<file path="src/rtl/cpu_test_reporter_if.sv">
// CPU-side signal bundle for the self-test reporter.
// The master side (CPU core / stimulus) drives test control and CPU activity;
// the slave side (reporter) returns the run enable and the pass counter.
interface cpu_test_reporter_if;
  logic        start_i;
  logic [31:0] cpu_pc_i;
  logic        cpu_retire_i;
  logic        assert_valid_i;
  logic        assert_pass_i;
  logic        done_i;
  logic        cpu_run_o;
  logic [15:0] pass_count_o;

  modport master (
    output start_i, cpu_pc_i, cpu_retire_i, assert_valid_i, assert_pass_i, done_i,
    input  cpu_run_o, pass_count_o
  );

  modport slave (
    input  start_i, cpu_pc_i, cpu_retire_i, assert_valid_i, assert_pass_i, done_i,
    output cpu_run_o, pass_count_o
  );
endinterface

</file>
<file path="src/rtl/cpu_test_reporter.sv">
// Self-test status reporter: sequences idle -> arm -> run -> pass/fail and
// publishes a 6-bit status code plus the CPU PC on the user I/O pins.
module cpu_test_reporter #(
  parameter int unsigned START_DELAY    = 16,
  parameter int unsigned TIMEOUT_CYCLES = 65536,
  parameter logic [5:0]  CODE_START     = 6'h18,
  parameter logic [5:0]  CODE_PASS      = 6'h19,
  parameter logic [5:0]  CODE_FAIL      = 6'h1a
) (
  input  logic                 wb_clk_i,
  input  logic                 wb_rst_i,
  cpu_test_reporter_if.slave   bus,
  output logic [37:0]          io_out,
  output logic [37:0]          io_oeb
);

  localparam int unsigned DlyW = (START_DELAY > 1) ? $clog2(START_DELAY) : 1;
  localparam int unsigned TmoW = (TIMEOUT_CYCLES > 0) ? $clog2(TIMEOUT_CYCLES + 1) : 1;
  localparam logic [DlyW-1:0] DlyLoad = DlyW'(START_DELAY - 1);
  localparam logic [TmoW-1:0] TmoLast = TmoW'(TIMEOUT_CYCLES - 1);

  typedef enum logic [2:0] {StIdle, StArm, StRun, StPass, StFail} state_e;

  state_e            state_q;
  logic [5:0]        code_q;
  logic [26:0]       pc_q;
  logic              run_q;
  logic [15:0]       pass_q;
  logic [DlyW-1:0]   dly_q;
  logic [TmoW-1:0]   tmo_q;
  logic              timeout_hit;
  logic              assert_fail;
  logic              unused_pc_low;

  // Low PC bits share pins with housekeeping and are never reported.
  assign unused_pc_low = ^bus.cpu_pc_i[4:0];

  // A zero TIMEOUT_CYCLES disables the watchdog entirely.
  assign timeout_hit = (TIMEOUT_CYCLES != 0) && (tmo_q == TmoLast);
  assign assert_fail = bus.assert_valid_i && !bus.assert_pass_i;

  // Test sequencer; code and PC are updated on the same edge so the monitor sees them together.
  always_ff @(posedge wb_clk_i) begin
    if (wb_rst_i) begin
      state_q <= StIdle;
      code_q  <= '0;
      pc_q    <= '0;
      run_q   <= 1'b0;
      pass_q  <= '0;
      dly_q   <= '0;
      tmo_q   <= '0;
    end else begin
      case (state_q)
        StIdle: begin
          if (bus.start_i) begin
            state_q <= StArm;
            dly_q   <= DlyLoad;
          end
        end
        StArm: begin
          if (!bus.start_i) begin
            state_q <= StIdle;
          end else if (dly_q == '0) begin
            state_q <= StRun;
            code_q  <= CODE_START;
            run_q   <= 1'b1;
            tmo_q   <= '0;
          end else begin
            dly_q <= dly_q - 1'b1;
          end
        end
        StRun: begin
          if (bus.assert_valid_i && bus.assert_pass_i && (pass_q != 16'hFFFF)) begin
            pass_q <= pass_q + 16'd1;
          end
          // Failing assertion beats timeout beats done beats a plain retire.
          if (assert_fail) begin
            state_q <= StFail;
            code_q  <= CODE_FAIL;
            run_q   <= 1'b0;
            pc_q    <= bus.cpu_pc_i[31:5];
          end else if (timeout_hit) begin
            state_q <= StFail;
            code_q  <= CODE_FAIL;
            run_q   <= 1'b0;
          end else if (bus.done_i) begin
            state_q <= StPass;
            code_q  <= CODE_PASS;
            run_q   <= 1'b0;
            pc_q    <= bus.cpu_pc_i[31:5];
          end else begin
            if (bus.cpu_retire_i) begin
              pc_q <= bus.cpu_pc_i[31:5];
            end
            tmo_q <= tmo_q + 1'b1;
          end
        end
        // Terminal states hold everything until reset.
        StPass, StFail: begin
        end
        default: begin
          state_q <= StIdle;
        end
      endcase
    end
  end

  assign bus.cpu_run_o    = run_q;
  assign bus.pass_count_o = pass_q;
  assign io_out           = {code_q, pc_q, 5'b0};
  assign io_oeb           = {33'b0, 5'b11111};

endmodule

</file>
<file path="src/flat_wrapper.sv">
// flat-port wrapper written by rule: the top's interface ports become plain ports
module cpu_test_reporter_flat 
#(
  parameter int unsigned START_DELAY    = 16,
  parameter int unsigned TIMEOUT_CYCLES = 65536,
  parameter logic [5:0]  CODE_START     = 6'h18,
  parameter logic [5:0]  CODE_PASS      = 6'h19,
  parameter logic [5:0]  CODE_FAIL      = 6'h1a
)
  (wb_clk_i, wb_rst_i, io_out, io_oeb, bus_start_i, bus_cpu_pc_i, bus_cpu_retire_i, bus_assert_valid_i, bus_assert_pass_i, bus_done_i, bus_cpu_run_o, bus_pass_count_o);
  cpu_test_reporter_if bus_i ();
  input  logic wb_clk_i;
  input  logic wb_rst_i;
  output logic [37:0] io_out;
  output logic [37:0] io_oeb;
  input wire logic [$bits(bus_i.start_i)-1:0] bus_start_i;
  input wire logic [$bits(bus_i.cpu_pc_i)-1:0] bus_cpu_pc_i;
  input wire logic [$bits(bus_i.cpu_retire_i)-1:0] bus_cpu_retire_i;
  input wire logic [$bits(bus_i.assert_valid_i)-1:0] bus_assert_valid_i;
  input wire logic [$bits(bus_i.assert_pass_i)-1:0] bus_assert_pass_i;
  input wire logic [$bits(bus_i.done_i)-1:0] bus_done_i;
  output wire logic [$bits(bus_i.cpu_run_o)-1:0] bus_cpu_run_o;
  output wire logic [$bits(bus_i.pass_count_o)-1:0] bus_pass_count_o;
  assign bus_i.start_i = bus_start_i;
  assign bus_i.cpu_pc_i = bus_cpu_pc_i;
  assign bus_i.cpu_retire_i = bus_cpu_retire_i;
  assign bus_i.assert_valid_i = bus_assert_valid_i;
  assign bus_i.assert_pass_i = bus_assert_pass_i;
  assign bus_i.done_i = bus_done_i;
  assign bus_cpu_run_o = bus_i.cpu_run_o;
  assign bus_pass_count_o = bus_i.pass_count_o;
  cpu_test_reporter #(.START_DELAY(START_DELAY), .TIMEOUT_CYCLES(TIMEOUT_CYCLES), .CODE_START(CODE_START), .CODE_PASS(CODE_PASS), .CODE_FAIL(CODE_FAIL)) u_core (.wb_clk_i(wb_clk_i), .wb_rst_i(wb_rst_i), .bus(bus_i), .io_out(io_out), .io_oeb(io_oeb));
endmodule
</file>
<file path="config.mk">
export PLATFORM = asap7
export DESIGN_NAME = cpu_test_reporter_flat
export DESIGN_NICKNAME = d
export VERILOG_FILES = /design/src/rtl/cpu_test_reporter_if.sv /design/src/rtl/cpu_test_reporter.sv /design/src/flat_wrapper.sv
export SDC_FILE = /design/constraint.sdc
export NUM_CORES = 1
export LEC_CHECK = 0
export ABC_CLOCK_PERIOD_IN_PS = 630
export BUFFER_PORTS_ARGS = -buffer_cell BUFx2_ASAP7_75t_R
export CORE_MARGIN = 1
export CORE_UTILIZATION = 55
export CORNER = BC
export CTS_CLUSTER_SIZE = 28
export DETAILED_ROUTE_END_ITERATION = 10
export PLACE_DENSITY = 0.84
export RECOVER_POWER = 100
export SKIP_LAST_GASP = 1
export SYNTH_ARGS = -nofsm -noshare
export SYNTH_HDL_FRONTEND = slang
export SYNTH_SLANG_ARGS = --single-unit
</file>
<file path="constraint.sdc">
# times in ps, capacitances in fF
create_clock -name wb_clk_i -period 630 [get_ports wb_clk_i]
set_input_delay 31.5 -clock wb_clk_i [delete_from_list [all_inputs] [get_ports wb_clk_i]]
set_output_delay 31.5 -clock wb_clk_i [all_outputs]
set_load 2 [all_outputs]
</file>
<file path="asap7_excerpts/config.mk">
# From asap7/config.mk (excerpt)
# The design's config.mk overrides what is set with ?=.
export DONT_USE_CELLS          = *x1p*_ASAP7* *xp*_ASAP7*
export DONT_USE_CELLS          += SDF* ICG*
export IO_PLACER_H             ?= M4
export IO_PLACER_V             ?= M5
export MIN_ROUTING_LAYER       ?= M2
export MIN_CLK_ROUTING_LAYER   ?= M4
export MAX_ROUTING_LAYER       ?= M7
</file>
<file path="asap7_excerpts/tech.lef">
# From asap7/lef/asap7_tech_1x_201209.lef (excerpt)
LAYER M1
  TYPE ROUTING ;
  DIRECTION VERTICAL ;
  PITCH 0.036 ;
  WIDTH 0.018 ;
END M1
LAYER M2
  TYPE ROUTING ;
  DIRECTION HORIZONTAL ;
  WIDTH 0.018 ;
  PITCH 0.045 0.036 ;
END M2
LAYER M3
  TYPE ROUTING ;
  DIRECTION VERTICAL ;
  PITCH 0.036 ;
  WIDTH 0.018 ;
END M3
LAYER M4
  TYPE ROUTING ;
  DIRECTION HORIZONTAL ;
  PITCH 0.048 ;
  WIDTH 0.024 ;
END M4
LAYER M5
  TYPE ROUTING ;
  DIRECTION VERTICAL ;
  PITCH 0.048 ;
  WIDTH 0.024 ;
END M5
LAYER M6
  TYPE ROUTING ;
  DIRECTION HORIZONTAL ;
  PITCH 0.064 ;
  WIDTH 0.032 ;
END M6
LAYER M7
  TYPE ROUTING ;
  DIRECTION VERTICAL ;
  PITCH 0.064 ;
  WIDTH 0.032 ;
  TYPE ROUTING ;
  DIRECTION VERTICAL ;
END M7
# From asap7/lef/asap7sc7p5t_28_R_1x_220121a.lef (excerpt)
SITE asap7sc7p5t
  CLASS CORE ;
  SIZE 0.054 BY 0.270 ;
END asap7sc7p5t
</file>
<file path="asap7_excerpts/setRC.tcl">
# From asap7/setRC.tcl (excerpt)
# Resistance in kohm and capacitance in fF, per um of wire. Final timing uses extracted values instead.
set_layer_rc -layer M2 -resistance 4.62311E-02 -capacitance 1.84542E-01
set_layer_rc -layer M3 -resistance 3.63251E-02 -capacitance 1.53955E-01
set_layer_rc -layer M4 -resistance 2.03083E-02 -capacitance 1.89434E-01
set_layer_rc -layer M5 -resistance 1.93005E-02 -capacitance 1.71593E-01
set_layer_rc -layer M6 -resistance 1.18619E-02 -capacitance 1.76146E-01
set_layer_rc -layer M7 -resistance 1.25311E-02 -capacitance 1.47030E-01
set_wire_rc -signal -resistance 3.23151E-02 -capacitance 1.73323E-01
set_wire_rc -clock -resistance 5.13971E-02 -capacitance 1.44549E-01
</file>
<file path="asap7_excerpts/cells.lib">
/* Excerpt of the cell library that the flow read, with its values unchanged. Cells: for some kinds
   of gate, the type with the most total area after synthesis of run 1. Some cells of the worst
   setup path after synthesis of run 1 are included. Some of that path's arcs have their delay
   table, in full. All files have the units and conditions of the first. Everything else is left
   out. */
/* asap7/lib/NLDM/asap7sc7p5t_AO_RVT_FF_nldm_211120.lib.gz */
library (asap7sc7p5t_AO_RVT_FF_nldm_211120) {
  delay_model : table_lookup;
  capacitive_load_unit (1,ff);
  leakage_power_unit : "1pW";
  time_unit : "1ps";
  voltage_unit : "1V";
  nom_temperature : 0;
  nom_voltage : 0.77;
  operating_conditions (PVT_0P77V_0C) {
    process : 1;
    temperature : 0;
    voltage : 0.77;
  }
  cell (AOI221x1_ASAP7_75t_R) {
    area : 0.20412;
    leakage_power () {
      value : 61.2019;
    }
    pin (Y) {
      direction : output;
      function : "(!A1 * !B1 * !C) + (!A1 * !B2 * !C) + (!A2 * !B1 * !C) + (!A2 * !B2 * !C)";
    }
    pin (A1) {
      direction : input;
      capacitance : 0.975663;
    }
    pin (A2) {
      direction : input;
      capacitance : 0.929709;
    }
    pin (B1) {
      direction : input;
      capacitance : 0.978058;
    }
    pin (B2) {
      direction : input;
      capacitance : 0.937198;
    }
    pin (C) {
      direction : input;
      capacitance : 0.953341;
    }
  }
}
/* asap7/lib/NLDM/asap7sc7p5t_INVBUF_RVT_FF_nldm_220122.lib.gz */
library (asap7sc7p5t_INVBUF_RVT_FF_nldm_211120) {
  cell (BUFx2_ASAP7_75t_R) {
    area : 0.0729;
    leakage_power () {
      value : 86.9786;
    }
    pin (Y) {
      direction : output;
      function : "A";
    }
    pin (A) {
      direction : input;
      capacitance : 0.577042;
    }
  }
}
/* asap7/lib/NLDM/asap7sc7p5t_SIMPLE_RVT_FF_nldm_211120.lib.gz */
library (asap7sc7p5t_SIMPLE_RVT_FF_nldm_250407) {
  lu_table_template (delay_template_7x7) {
    variable_1 : input_net_transition;
    variable_2 : total_output_net_capacitance;
  }
  cell (AND2x2_ASAP7_75t_R) {
    area : 0.08748;
    pin (Y) {
      direction : output;
      function : "(A * B)";
      timing () {
        related_pin : "B";
        timing_sense : positive_unate;
        timing_type : combinational;
        cell_rise (delay_template_7x7) {
          index_1 ("5, 10, 20, 40, 80, 160, 320");
          index_2 ("1.44, 2.88, 5.76, 11.52, 23.04, 46.08, 92.16");
          values ( \
            "14.5526, 17.064, 21.3821, 29.3052, 44.6323, 75.0805, 135.871", \
            "16.0074, 18.5079, 22.8394, 30.7643, 46.0984, 76.553, 137.348", \
            "18.674, 21.1732, 25.5252, 33.439, 48.7714, 79.2408, 140.036", \
            "22.2, 24.7497, 29.1523, 37.1895, 52.5519, 83.0027, 143.811", \
            "26.787, 29.3834, 33.8191, 41.8233, 57.2419, 87.7866, 148.593", \
            "32.2677, 35.0826, 39.6322, 47.6557, 62.9111, 93.4601, 154.605", \
            "38.3376, 41.5458, 46.4652, 54.6509, 69.957, 100.328, 161.188" \
          );
        }
      }
    }
    pin (A) {
      direction : input;
      capacitance : 0.565527;
    }
    pin (B) {
      direction : input;
      capacitance : 0.577011;
    }
  }
  cell (OR5x1_ASAP7_75t_R) {
    area : 0.11664;
    pin (Y) {
      direction : output;
      function : "(A) + (B) + (C) + (D) + (E)";
      timing () {
        related_pin : "C";
        timing_sense : positive_unate;
        timing_type : combinational;
        cell_fall (delay_template_7x7) {
          index_1 ("5, 10, 20, 40, 80, 160, 320");
          index_2 ("0.72, 1.44, 2.88, 5.76, 11.52, 23.04, 46.08");
          values ( \
            "29.7342, 32.9143, 38.0693, 46.563, 61.2939, 88.5743, 141.993", \
            "30.6795, 33.8577, 39.0094, 47.5047, 62.2355, 89.54, 142.947", \
            "32.4741, 35.6496, 40.7989, 49.2955, 64.0319, 91.3211, 144.733", \
            "35.7405, 38.9704, 44.1566, 52.6885, 67.4474, 94.7496, 148.139", \
            "40.6715, 43.9765, 49.3429, 58.0988, 73.124, 100.549, 154.001", \
            "48.8954, 52.3934, 57.9426, 66.8773, 82.0493, 109.69, 163.447", \
            "62.9215, 66.7393, 72.7266, 82.1166, 97.534, 125.382, 179.063" \
          );
        }
      }
    }
    pin (A) {
      direction : input;
      capacitance : 0.56734;
    }
    pin (B) {
      direction : input;
      capacitance : 0.522478;
    }
    pin (C) {
      direction : input;
      capacitance : 0.520474;
    }
    pin (D) {
      direction : input;
      capacitance : 0.52088;
    }
    pin (E) {
      direction : input;
      capacitance : 0.561649;
    }
  }
}
/* asap7/lib/NLDM/asap7sc7p5t_SEQ_RVT_FF_nldm_220123.lib */
library (asap7sc7p5t_SEQ_RVT_FF_nldm_220123) {
  cell (DFFHQNx1_ASAP7_75t_R) {
    area : 0.2916;
    leakage_power () {
      value : 150.698;
    }
    pin (QN) {
      direction : output;
      function : "IQN";
    }
    pin (CLK) {
      direction : input;
      capacitance : 0.52201;
    }
    pin (D) {
      direction : input;
      capacitance : 0.62135;
    }
    ff (IQN,IQNN) {
      clocked_on : "CLK";
      next_state : "!D";
    }
  }
}
</file>
== Yosys cells after proc, flatten, opt, wreduce, memory -nomap -nowiden ==
Index checks and enable logic that the tools add are counted.
Cells by class
  reductions and logical operators: 16
  multiplexer cells: 33
  equal/unequal tests: 16
  $add $sub $neg: 3
  bitwise logic cells: 1
Operator list (number)
  27-bit two-way mux: 4
  17-bit two-way mux: 5
  17-bit one-hot mux with 2 select lines: 1
  6-bit two-way mux: 5
  3-bit two-way mux: 6
  17-bit by 1-bit adder with 17-bit output (second input constant): 1
  17-bit by 16-bit equality test with 1-bit output (second input constant): 1
  16-bit by 1-bit adder with 16-bit output (second input constant): 1
  16-bit != test (second input constant): 1
  2-bit != test (second input constant): 7
  4-bit two-way mux: 3
  3-bit one-hot mux with 4 select lines: 1
  6-bit one-hot mux with 2 select lines: 1
  4-bit AND reduction: 3
  4-bit one-hot mux with 2 select lines: 1
  3-bit by 2-bit equality test with 1-bit output (second input constant): 2
  6-bit AND reduction: 1
  1-bit two-way mux: 5
  4-bit logical NOT: 1
  4-bit by 2-bit != test with 1-bit output (second input constant): 1
  2-bit nonzero test: 2
  4-bit by 1-bit subtractor with 4-bit output (second input constant): 1
  3-bit by 1-bit equality test with 1-bit output (second input constant): 1
  3-bit equality test (second input constant): 1
  other kinds (11): 13
Word-level totals
  input bits: 39
  logic and storage cells: 76
  output and inout port bits: 93
  flip-flop bits (word level): 74

== Depth between registers and ports, before layout ==
Gate-level depths: netlist of run 1.
  depth after elaboration: 5
  depth in mapped cells: 8

== Least setup slack after synthesis of run 1 ==
OpenSTA, ideal clock, no wires.
  path kind: register to register
  start point: reg u_core.pass_q[2], in the netlist u_core.bus.pass_count_o[2]
  end point: reg u_core.pass_q[12], in the netlist u_core.bus.pass_count_o[12]
  path slack: 414.3 ps
  setup time: 15.0 ps
  clock period less this slack: 215.7 ps
  stages on the path, launching flop included: 6
  arrival time: 200.7 ps
  cells stage by stage: DFFHQNx1 > OR5x1 > OR3x1 > OR5x1 > XNOR2x2 > AND2x2
On the way
  cells in the longest elaborated chain, start to end: 3
  elaborated cells between the ends (all ways): 4
Ends and longest elaborated chain
  from (decl): line cpu_test_reporter.sv:28  | logic [15:0] pass_q;
  from (signal assigned): line cpu_test_reporter.sv:74  | pass_q <= pass_q + 16'd1;
  branches (longest 3 deep; another with 16-bit by 1-bit adder with 16-bit output)
Parallel ways; which one is timed is not known.
A chain may end at the register's enable or synchronous reset.

== Final worst setup path of run 1 ==
  start point: reg u_core.state_q[1]
  end point: reg u_core.pc_q[5]
On the way
  cells in the longest elaborated chain, start to end: 2
Ends and longest elaborated chain
  from (decl): line cpu_test_reporter.sv:24  | state_e state_q;
  from (signal assigned): line cpu_test_reporter.sv:45  | state_q <= StIdle;
  from (signal assigned): line cpu_test_reporter.sv:56  | state_q <= StArm;
  from (signal assigned): line cpu_test_reporter.sv:62  | state_q <= StIdle;
  3-bit by 2-bit equality test with 1-bit output: line cpu_test_reporter.sv:53  | case (state_q)
  3-bit AND reduction (no line)
  to (signal assigned): line cpu_test_reporter.sv:81  | pc_q <= bus.cpu_pc_i[31:5];
  to (signal assigned): line cpu_test_reporter.sv:90  | pc_q <= bus.cpu_pc_i[31:5];
  to (signal assigned): line cpu_test_reporter.sv:93  | pc_q <= bus.cpu_pc_i[31:5];
  to (decl): line cpu_test_reporter.sv:26  | logic [26:0] pc_q;
No other way between the ends.

== Cells and area after synthesis of run 1, for the excerpt's cell types ==
Cells by type
  DFFHQNx1: number 71, total area 20.704 µm²
  AOI221x1: number 36, total area 7.348 µm²
  BUFx2: number 61, total area 4.447 µm²
  OR5x1: number 7, total area 0.816 µm²
  AND2x2: number 8, total area 0.700 µm²
  other types (29): number 263, total area 23.459 µm²
  total: number 446, total area 57.474 µm²

== Slew, load and delay along the worst setup path after synthesis of run 1 ==
OpenSTA, ideal clock, no wires.
Start of the path
  path kind: register to register
  launch clock arrival: 0.0 ps
Arcs
  DFFHQNx1: pins CLK to QN, edges rise to fall, slew at the input 0.0 ps, fanout 5, load capacitance 3.88 fF, cell delay 43.1 ps
  OR5x1: pins C to Y, edges fall to fall, slew at the input 29.4 ps, fanout 5, load capacitance 3.61 fF, cell delay 44.6 ps
  OR3x1: pins C to Y, edges fall to fall, slew at the input 26.3 ps, fanout 4, load capacitance 2.90 fF, cell delay 30.1 ps
  OR5x1: pins C to Y, edges fall to fall, slew at the input 19.4 ps, fanout 5, load capacitance 4.22 fF, cell delay 44.6 ps
  XNOR2x2: pins B to Y, edges fall to rise, slew at the input 29.1 ps, fanout 1, load capacitance 0.58 fF, cell delay 24.7 ps
  AND2x2: pins B to Y, edges rise to rise, slew at the input 6.8 ps, fanout 1, load capacitance 0.62 fF, cell delay 13.7 ps
End of the path
  arrival time: 200.7 ps
  required time: 615.0 ps
  path slack: 414.3 ps

==> results.json, run 1 <==
{
  "clkTransAtPathRegs_ps": 27,
  "share_comb_of_total_power_pct": 36.8,
  "cts_tree": "done",
  "cap_violations": 0,
  "clock-sinks": 71,
  "fp.dieW_um": 12.22,
  "synth_cell_types": 34,
  "cp-start-kind": "flop",
  "p_per_area_nw_per_um2": 9279,
  "synth-adder-area-share_pct": 0,
  "area_growth_pct": 13.65,
  "hpwlAfterDp_um": 780.7,
  "cts_buffer_depth": 2,
  "synth_area_per_cell_um2": 0.1289,
  "crit_family": "compound AO/OA/AOI/OAI gates",
  "port_buffers": 81,
  "post_cts_resized": 0,
  "tightest_slew_ps": 195.9,
  "cts_buffers": 9,
  "detail_route.vias_per_cell": 6.775,
  "syn_area_um2": 57.47,
  "postRouteWirelength_mm": 1.124,
  "p_leak_nw": 33.98,
  "dr_total_vias": 4146,
  "initial_utilization_pct": 56.67,
  "crit_slowest_cell": "AO21x1",
  "num_antenna_cells": 0,
  "finalHoldViolCount": 0,
  "grt_pass1_vias": 3977,
  "drt_iter0_markers": 68,
  "intPower_mw": 0.3838,
  "die_h_um": 12.22,
  "p_clk_share_pct": 21.5,
  "synth.area.top_cells": "DFFHQNx1 (36%), AOI221x1 (13%), BUFx2 (7.7%)",
  "p_sw_mw": 0.2222,
  "rsz0062_at_grt": "false",
  "cp_cell_sequence": "INVx1 -> NAND2x1 -> BUFx2 -> AO21x1 -> AOI221x1",
  "end_kind": "flop",
  "overflow": 0,
  "grt_use_total_pct": 8.877,
  "core_area_um2": 101.4,
  "fmaxAchievable_mhz": 3174,
  "grt_pass1_wl_mm": 1.782,
  "cts-root-buf": "BUFx2",
  "design_area_um2": 65.32,
  "ant_nets": 0,
  "nets": 572,
  "grt_start_max_net_pins": 53,
  "dieArea_um2": 149.4,
  "crit_arrival_ps": 355,
  "yosysTopAreaCellShare_pct": 36.02,
  "pwr-share-seq_pct": 41.7,
  "drt_pass1_iterations": 4,
  "final_common_cell": "BUFx2",
  "ys_warn_count": 1,
  "clock_latency_ps": 47,
  "relSlewSlack_pct": 38.79,
  "most-common-layout-cells": "BUFx2 (116), DFFHQNx1 (71), INVx1 (67)",
  "vdd_drop_max_uv": 3474,
  "synth_compound_area_share_pct": 27.65,
  "critPathRequiredTime_ps": 670,
  "netlist.top_cell.by_area": "DFFHQNx1",
  "switching_share_pct": 36.67,
  "gp_congestion": 0.5190,
  "placed_area_um2": 61.72,
  "ioPinCount": 132,
  "synth_xor_area_share_pct": 1.116,
  "seq_area_frac_synth_pct": 36.02,
  "whs_ps": 1.500,
  "wire_per_inst_um": 1.837,
  "cp_max_fo": 34,
  "synthArstFlopShare_pct": 0,
  "yosys_most_used_dff": "DFFHQNx1",
  "postSynthCellCount": 446,
  "rows": 37,
  "skew_ps": 4.210,
  "synth_comb_area_leader": "compound AO/OA/AOI/OAI gates",
  "slew_viol_final": 0,
  "criticalPathCategory": "reg -> reg",
  "period_minus_slack_ps": 315.1,
  "slowest_delay_ps": 96,
  "status": "finished clean",
  "crit_buf_inv": 2,
  "drc_errors": 0,
  "post-route-period-util_pct": 50.01,
  "drive_above_1_share_pct": 30.67,
  "ys_seq_elements": 71,
  "setup_tns_ps": 0,
  "hold_class": "in -> reg",
  "synth-simple-area-share_pct": 19.89,
  "cts_max_level": 3,
  "setup_violations": 0
}
[worst paths after layout]
kind	to	slack [ps]	from	cells past startpoint
worst max-delay path	u_core.pc_q[5]$_SDFFE_PP0P_	315	u_core.state_q[1]$_SDFFE_PP0P_	5
worst min-delay path	u_core.pc_q[15]$_SDFFE_PP0P_	1	bus_cpu_pc_i[20]	3
worst max register to register	u_core.pc_q[5]$_SDFFE_PP0P_	315	u_core.state_q[1]$_SDFFE_PP0P_	5
worst min register to register	u_core.code_q[3]$_SDFFE_PP0P_	37	u_core.code_q[3]$_SDFFE_PP0P_	1
[registers in the layout, summed over array words and instances (netlist names)]
| register | flops |
|---|---|
| u_core.code_q | 3 |
| u_core.state_q | 3 |
| u_core.tmo_q | 17 |
| u_core.pc_q | 27 |
| u_core.bus.pass_count_o | 16 |
| u_core.bus.cpu_run_o | 1 |
| u_core.dly_q | 4 |
[worst reg2reg max path, stage delays in order (launching register included)]
cell and delay, ps:
DFFHQNx1 59, INVx1 31, NAND2x1 17, BUFx2 58
AO21x1 106, AOI221x1 37
[metrics by stage]
| step | power (mW) | util (%) | worst slack, ps | instances |
|---|---|---|---|---|
| 2_1_floorplan | 0.4435 | - | 414.3 | 489 |
| 3_3_place_gp | 0.4730 | 60.85 | 325.2 | 572 |
| 3_5_place_dp | 0.4766 | 60.85 | 323.6 | 572 |
| 4_1_cts | 0.6029 | 63.56 | 335.6 | 600 |
| 5_1_grt | 0.6257 | 64.40 | 297.7 | 612 |
| 6_report | 0.6061 | 64.40 | 314.9 | 612 |
[logic make-up (layout without fill, tap and decap cells)]
kind of cell | count (synthesis) | count (layout)
and+or+nand+nor | 119 | 119
AOI/OAI and AO/OA | 110 | 110
xor gates and xnor gates | 4 | 4
other | 2 | 45
buffers and inverters | 140 | 189
DFF | 71 | 71
[what timing repair did]
action | CTS | global route
hold buffers | 12 | 12
setup endpoints to repair | 0 | 0
hold endpoints to repair | 12 | 12
setup buffers | 0 | 0
[layout make-up]
cell class              count  area [um^2]
tie cells                  45        1.968
clock inverters             2       0.2041
well taps                  74        2.158
flip-flops and latches     71        20.70
clock buffers              14        1.662
multi-input cells         233        27.96
repair buffers            106        7.727
fillers                   482        36.10
inverters                  67        2.931
[synthesized netlist by cell type (all sizes together) (5+ instances only)]
library cell,instances
AO32,11
OR2,8
OR5,7
AOI221,36
INV,67
AND3,9
AO21,19
NOR2,34
BUF,73
AOI21,5
AND2,8
DFFHQN,71
OAI21,15
OR4,7
OR3,17
AND4,6
OA211,12
NAND2,18
[routing by layer]
metal | wire length (um) | track usage [%] | vias to the layer above
M4 | 133 | 3.315 | 73
M3 | 534 | 16.99 | 277
M6 | 0 | 0 | 0
M5 | 57 | 3.814 | 0
M2 | 398 | 19.49 | 2164
M7 | 0 | 0 | -
M1 | - | - | 1632
[power groups by stage]
stage	Combinational (mW)	Sequential [mW]	Clock, mW
2_1_floorplan	0.189	0.254	0
3_3_place_gp	0.214	0.259	0
3_5_place_dp	0.217	0.260	0
4_1_cts	0.219	0.253	0.131
5_1_grt	0.234	0.255	0.137
6_report	0.223	0.253	0.130
Note: power is estimated with default switching activity, not from simulation.
==> inputs of run 2 (changes only) <==
--- a/config.mk
+++ b/config.mk
@@ -5,14 +5,15 @@
 export SDC_FILE = /design/constraint.sdc
 export NUM_CORES = 1
 export LEC_CHECK = 0
-export ABC_CLOCK_PERIOD_IN_PS = 630
+export ABC_AREA = 1
+export ABC_CLOCK_PERIOD_IN_PS = 328
 export BUFFER_PORTS_ARGS = -buffer_cell BUFx2_ASAP7_75t_R
 export CORE_MARGIN = 1
 export CORE_UTILIZATION = 55
 export CORNER = BC
 export CTS_CLUSTER_SIZE = 28
 export DETAILED_ROUTE_END_ITERATION = 10
-export PLACE_DENSITY = 0.84
+export PLACE_DENSITY = 0.83
 export RECOVER_POWER = 100
 export SKIP_LAST_GASP = 1
 export SYNTH_ARGS = -nofsm -noshare
==> constraint.sdc (replaced) <==
# times in ps, capacitances in fF
create_clock -name wb_clk_i -period 328 [get_ports wb_clk_i]
set_input_delay 16.4 -clock wb_clk_i [delete_from_list [all_inputs] [get_ports wb_clk_i]]
set_output_delay 16.4 -clock wb_clk_i [all_outputs]
set_load 2 [all_outputs]
==> run 2 against run 1 <==
Net effect: combinational power up 85%; sequential share of layout area down 4.7 points; routed wire length up 8.6%; synthesized cell count up 26%; final area is 17% higher.
==> results.json, run 2 <==
{
  "clkTransAtPathRegs_ps": 17,
  "seq_area_um2": 20.70,
  "drt_iter0_markers": 75,
  "rsz0062_at_grt": "false",
  "post-route-period-util_pct": 89.19,
  "placed_cells": 706,
  "tightest_slew_ps": 190.2,
  "netlist.top_cell.by_area": "DFFHQNx1",
  "fin_cells": 778,
  "hpwlAfterDp_um": 874,
  "reg2reg_slack_ps": 35,
  "seq_area_frac_synth_pct": 31.77,
  "cts-root-buf": "BUFx4",
  "syn_area_um2": 65.17,
  "cp-start-kind": "flop",
  "postRouteWirelength_mm": 1.221,
  "ys_warn_count": 1,
  "crit_family": "simple AND/OR/NAND/NOR gates",
  "cp_cell_sequence": "NOR2x1 -> NAND2x1 -> NOR2x1 -> NAND2x2 -> OAI21x1 -> OAI21x1 -> BUFx3 -> NAND2x1 -> AOI21x1",
  "die_h_um": 12.89,
  "cts_buffers": 9,
  "most-common-layout-cells": "BUFx2 (142), INVx1 (91), NAND2x1 (90)",
  "drive_above_1_share_pct": 26.36,
  "yosys_most_used_dff": "DFFHQNx1",
  "wire_per_inst_um": 1.569,
  "crit_arrival_ps": 327,
  "synth.area.top_cells": "DFFHQNx1 (32%), AOI21x1 (12%), NAND2x1 (12%)",
  "synth_common_cells": "INVx1 (91), NAND2x1 (89), DFFHQNx1 (71)",
  "clock-sinks": 71,
  "min-delay-start": "wb_rst_i",
  "n_fill_cell": 598,
  "ys_seq_elements": 71,
  "overflow": 0,
  "criticalPathCategory": "reg -> reg",
  "fp.dieW_um": 12.89,
  "port_buffers": 81,
  "num_antenna_cells": 0,
  "drt_pass1_iterations": 3,
  "end_kind": "flop",
  "area_growth_pct": 17.58,
  "multi_input_area_um2": 35.20,
  "whs_ps": 5.340,
  "ioPinCount": 132,
  "detail_route.vias_per_cell": 6.031,
  "crit_slowest_cell": "DFFHQNx1",
  "fmaxAchievable_mhz": 3418,
  "status": "finished clean",
  "dieArea_um2": 166.0,
  "final_common_cell": "BUFx2",
  "synthArstFlopShare_pct": 0,
  "reg2reg_depth": 9,
  "setup.worst_path.end": "u_core.tmo_q[11]$_SDFFE_PP0P_",
  "setup_tns_ps": 0,
  "slowest_delay_ps": 50,
  "core_area_um2": 117.2,
  "synth_most_common_cell": "INVx1",
  "clock_latency_ps": 47,
  "p_leak_nw": 44.58,
  "slew_viol_final": 0,
  "yosysTopAreaCellShare_pct": 31.77,
  "largest_register": "u_core.pc_q",
  "synth_area_per_cell_um2": 0.1160,
  "critPathLaunch": "u_core.tmo_q[0]$_SDFFE_PP0P_",
  "cp_max_fo": 12,
  "skew_ps": 2.623,
  "finalPower_mw": 1.097,
  "crit_cells": 9,
  "cap_violations": 0,
  "nets": 732,
  "cts_max_level": 3,
  "relSlewSlack_pct": 40.57,
  "grt_pass1_wl_mm": 2.062,
  "cts_buffer_depth": 2,
  "vdd_drop_max_uv": 5848,
  "cts_tree": "done",
  "grt_use_total_pct": 9.457,
  "finalHoldViolCount": 0,
  "p_per_area_nw_per_um2": 14310,
  "gp_congestion": 0.5542,
  "largest_reg_flops": 27,
  "setup_violations": 0,
  "ant_nets": 0,
  "crit_buf_inv": 1,
  "grt_pass1_vias": 4863,
  "initial_utilization_pct": 55.60,
  "drc_errors": 0,
  "postSynthCellCount": 562,
  "r2r_end": "u_core.tmo_q[11]$_SDFFE_PP0P_",
  "hold_class": "in -> reg",
  "grt_start_max_net_pins": 43,
  "rr_startpoint": "u_core.tmo_q[0]$_SDFFE_PP0P_",
  "period_minus_slack_ps": 292.5,
  "critPathRequiredTime_ps": 362,
  "rows": 40,
  "synth_cell_types": 26,
  "dr_total_vias": 4692
}
[run 2: cell families (layout without fill, tap and decap cells)]
kind of cell | count (synthesis) | count (layout) | share of synthesized area [%]
buffers and inverters | 158 | 251 | 13.83
xor gates and xnor gates | 6 | 6 | 1.477
DFF | 71 | 71 | 31.77
and+or+nand+nor | 194 | 194 | 29.46
other | 2 | 45 | 0.1342
AOI/OAI and AO/OA | 131 | 131 | 23.33
[run 2: layer usage]
layer	track usage, %	vias up	wire length, um
M5	3.896	0	76
M6	0	0	0
M2	17.65	2402	404
M1	-	1930	-
M4	3.940	96	104
M7	0	-	0
M3	20.50	264	636
[run 2: worst min path at each step]
stage / end / slack [ps] / cells past startpoint
floorplan: u_core.pc_q[0]$_SDFFE_PP0P_ / 21 / 2
global placement: u_core.pc_q[9]$_SDFFE_PP0P_ / 34 / 3
detailed placement: u_core.pc_q[3]$_SDFFE_PP0P_ / 35 / 3
CTS: u_core.dly_q[2]$_SDFFE_PP0P_ / 5 / 3
global route: u_core.dly_q[2]$_SDFFE_PP0P_ / 4 / 3
finish: u_core.dly_q[0]$_SDFFE_PP0P_ / 5 / 3
[run 2: final cells by class]
| type | instances | area share, % |
|---|---|---|
| tap | 80 | 3.044 |
| clock buffer | 15 | 2.245 |
| timing repair buffer | 144 | 13.87 |
| clock inverter | 1 | 0.1332 |
| inverter | 91 | 5.194 |
| multi-input combinational | 331 | 45.93 |
| sequential | 71 | 27.02 |
| tie | 45 | 2.568 |
[run 2: per-stage QoR]
stage          instance area (um^2)  worst slack [ps]  utilization (%)
3_5_place_dp                  70.93             67.13            60.51
6_report                      76.63             35.47            65.37
4_1_cts                       76.84             65.84            65.55
2_1_floorplan                 67.05             86.71                -
5_1_grt                       76.63             28.28            65.37
3_3_place_gp                  70.93             70.04            60.51
[run 2: report_power, final]
part	switching, mW	total (mW)	internal (mW)
clock	0.118	0.245	0.127
sequential	0.0304	0.438	0.408
combinational	0.269	0.413	0.144
[run 2: worst min-delay path, cell delays in order]
cell and delay [ps]:
BUFx2 10, BUFx2 27, AOI21x1 10
[run 2: what timing repair did]
item | in CTS | in global routing
endpoints found under the hold margin | 37 | 0
setup buffers | 0 | 0
hold buffers | 56 | 0
gates resized for setup | 0 | 0
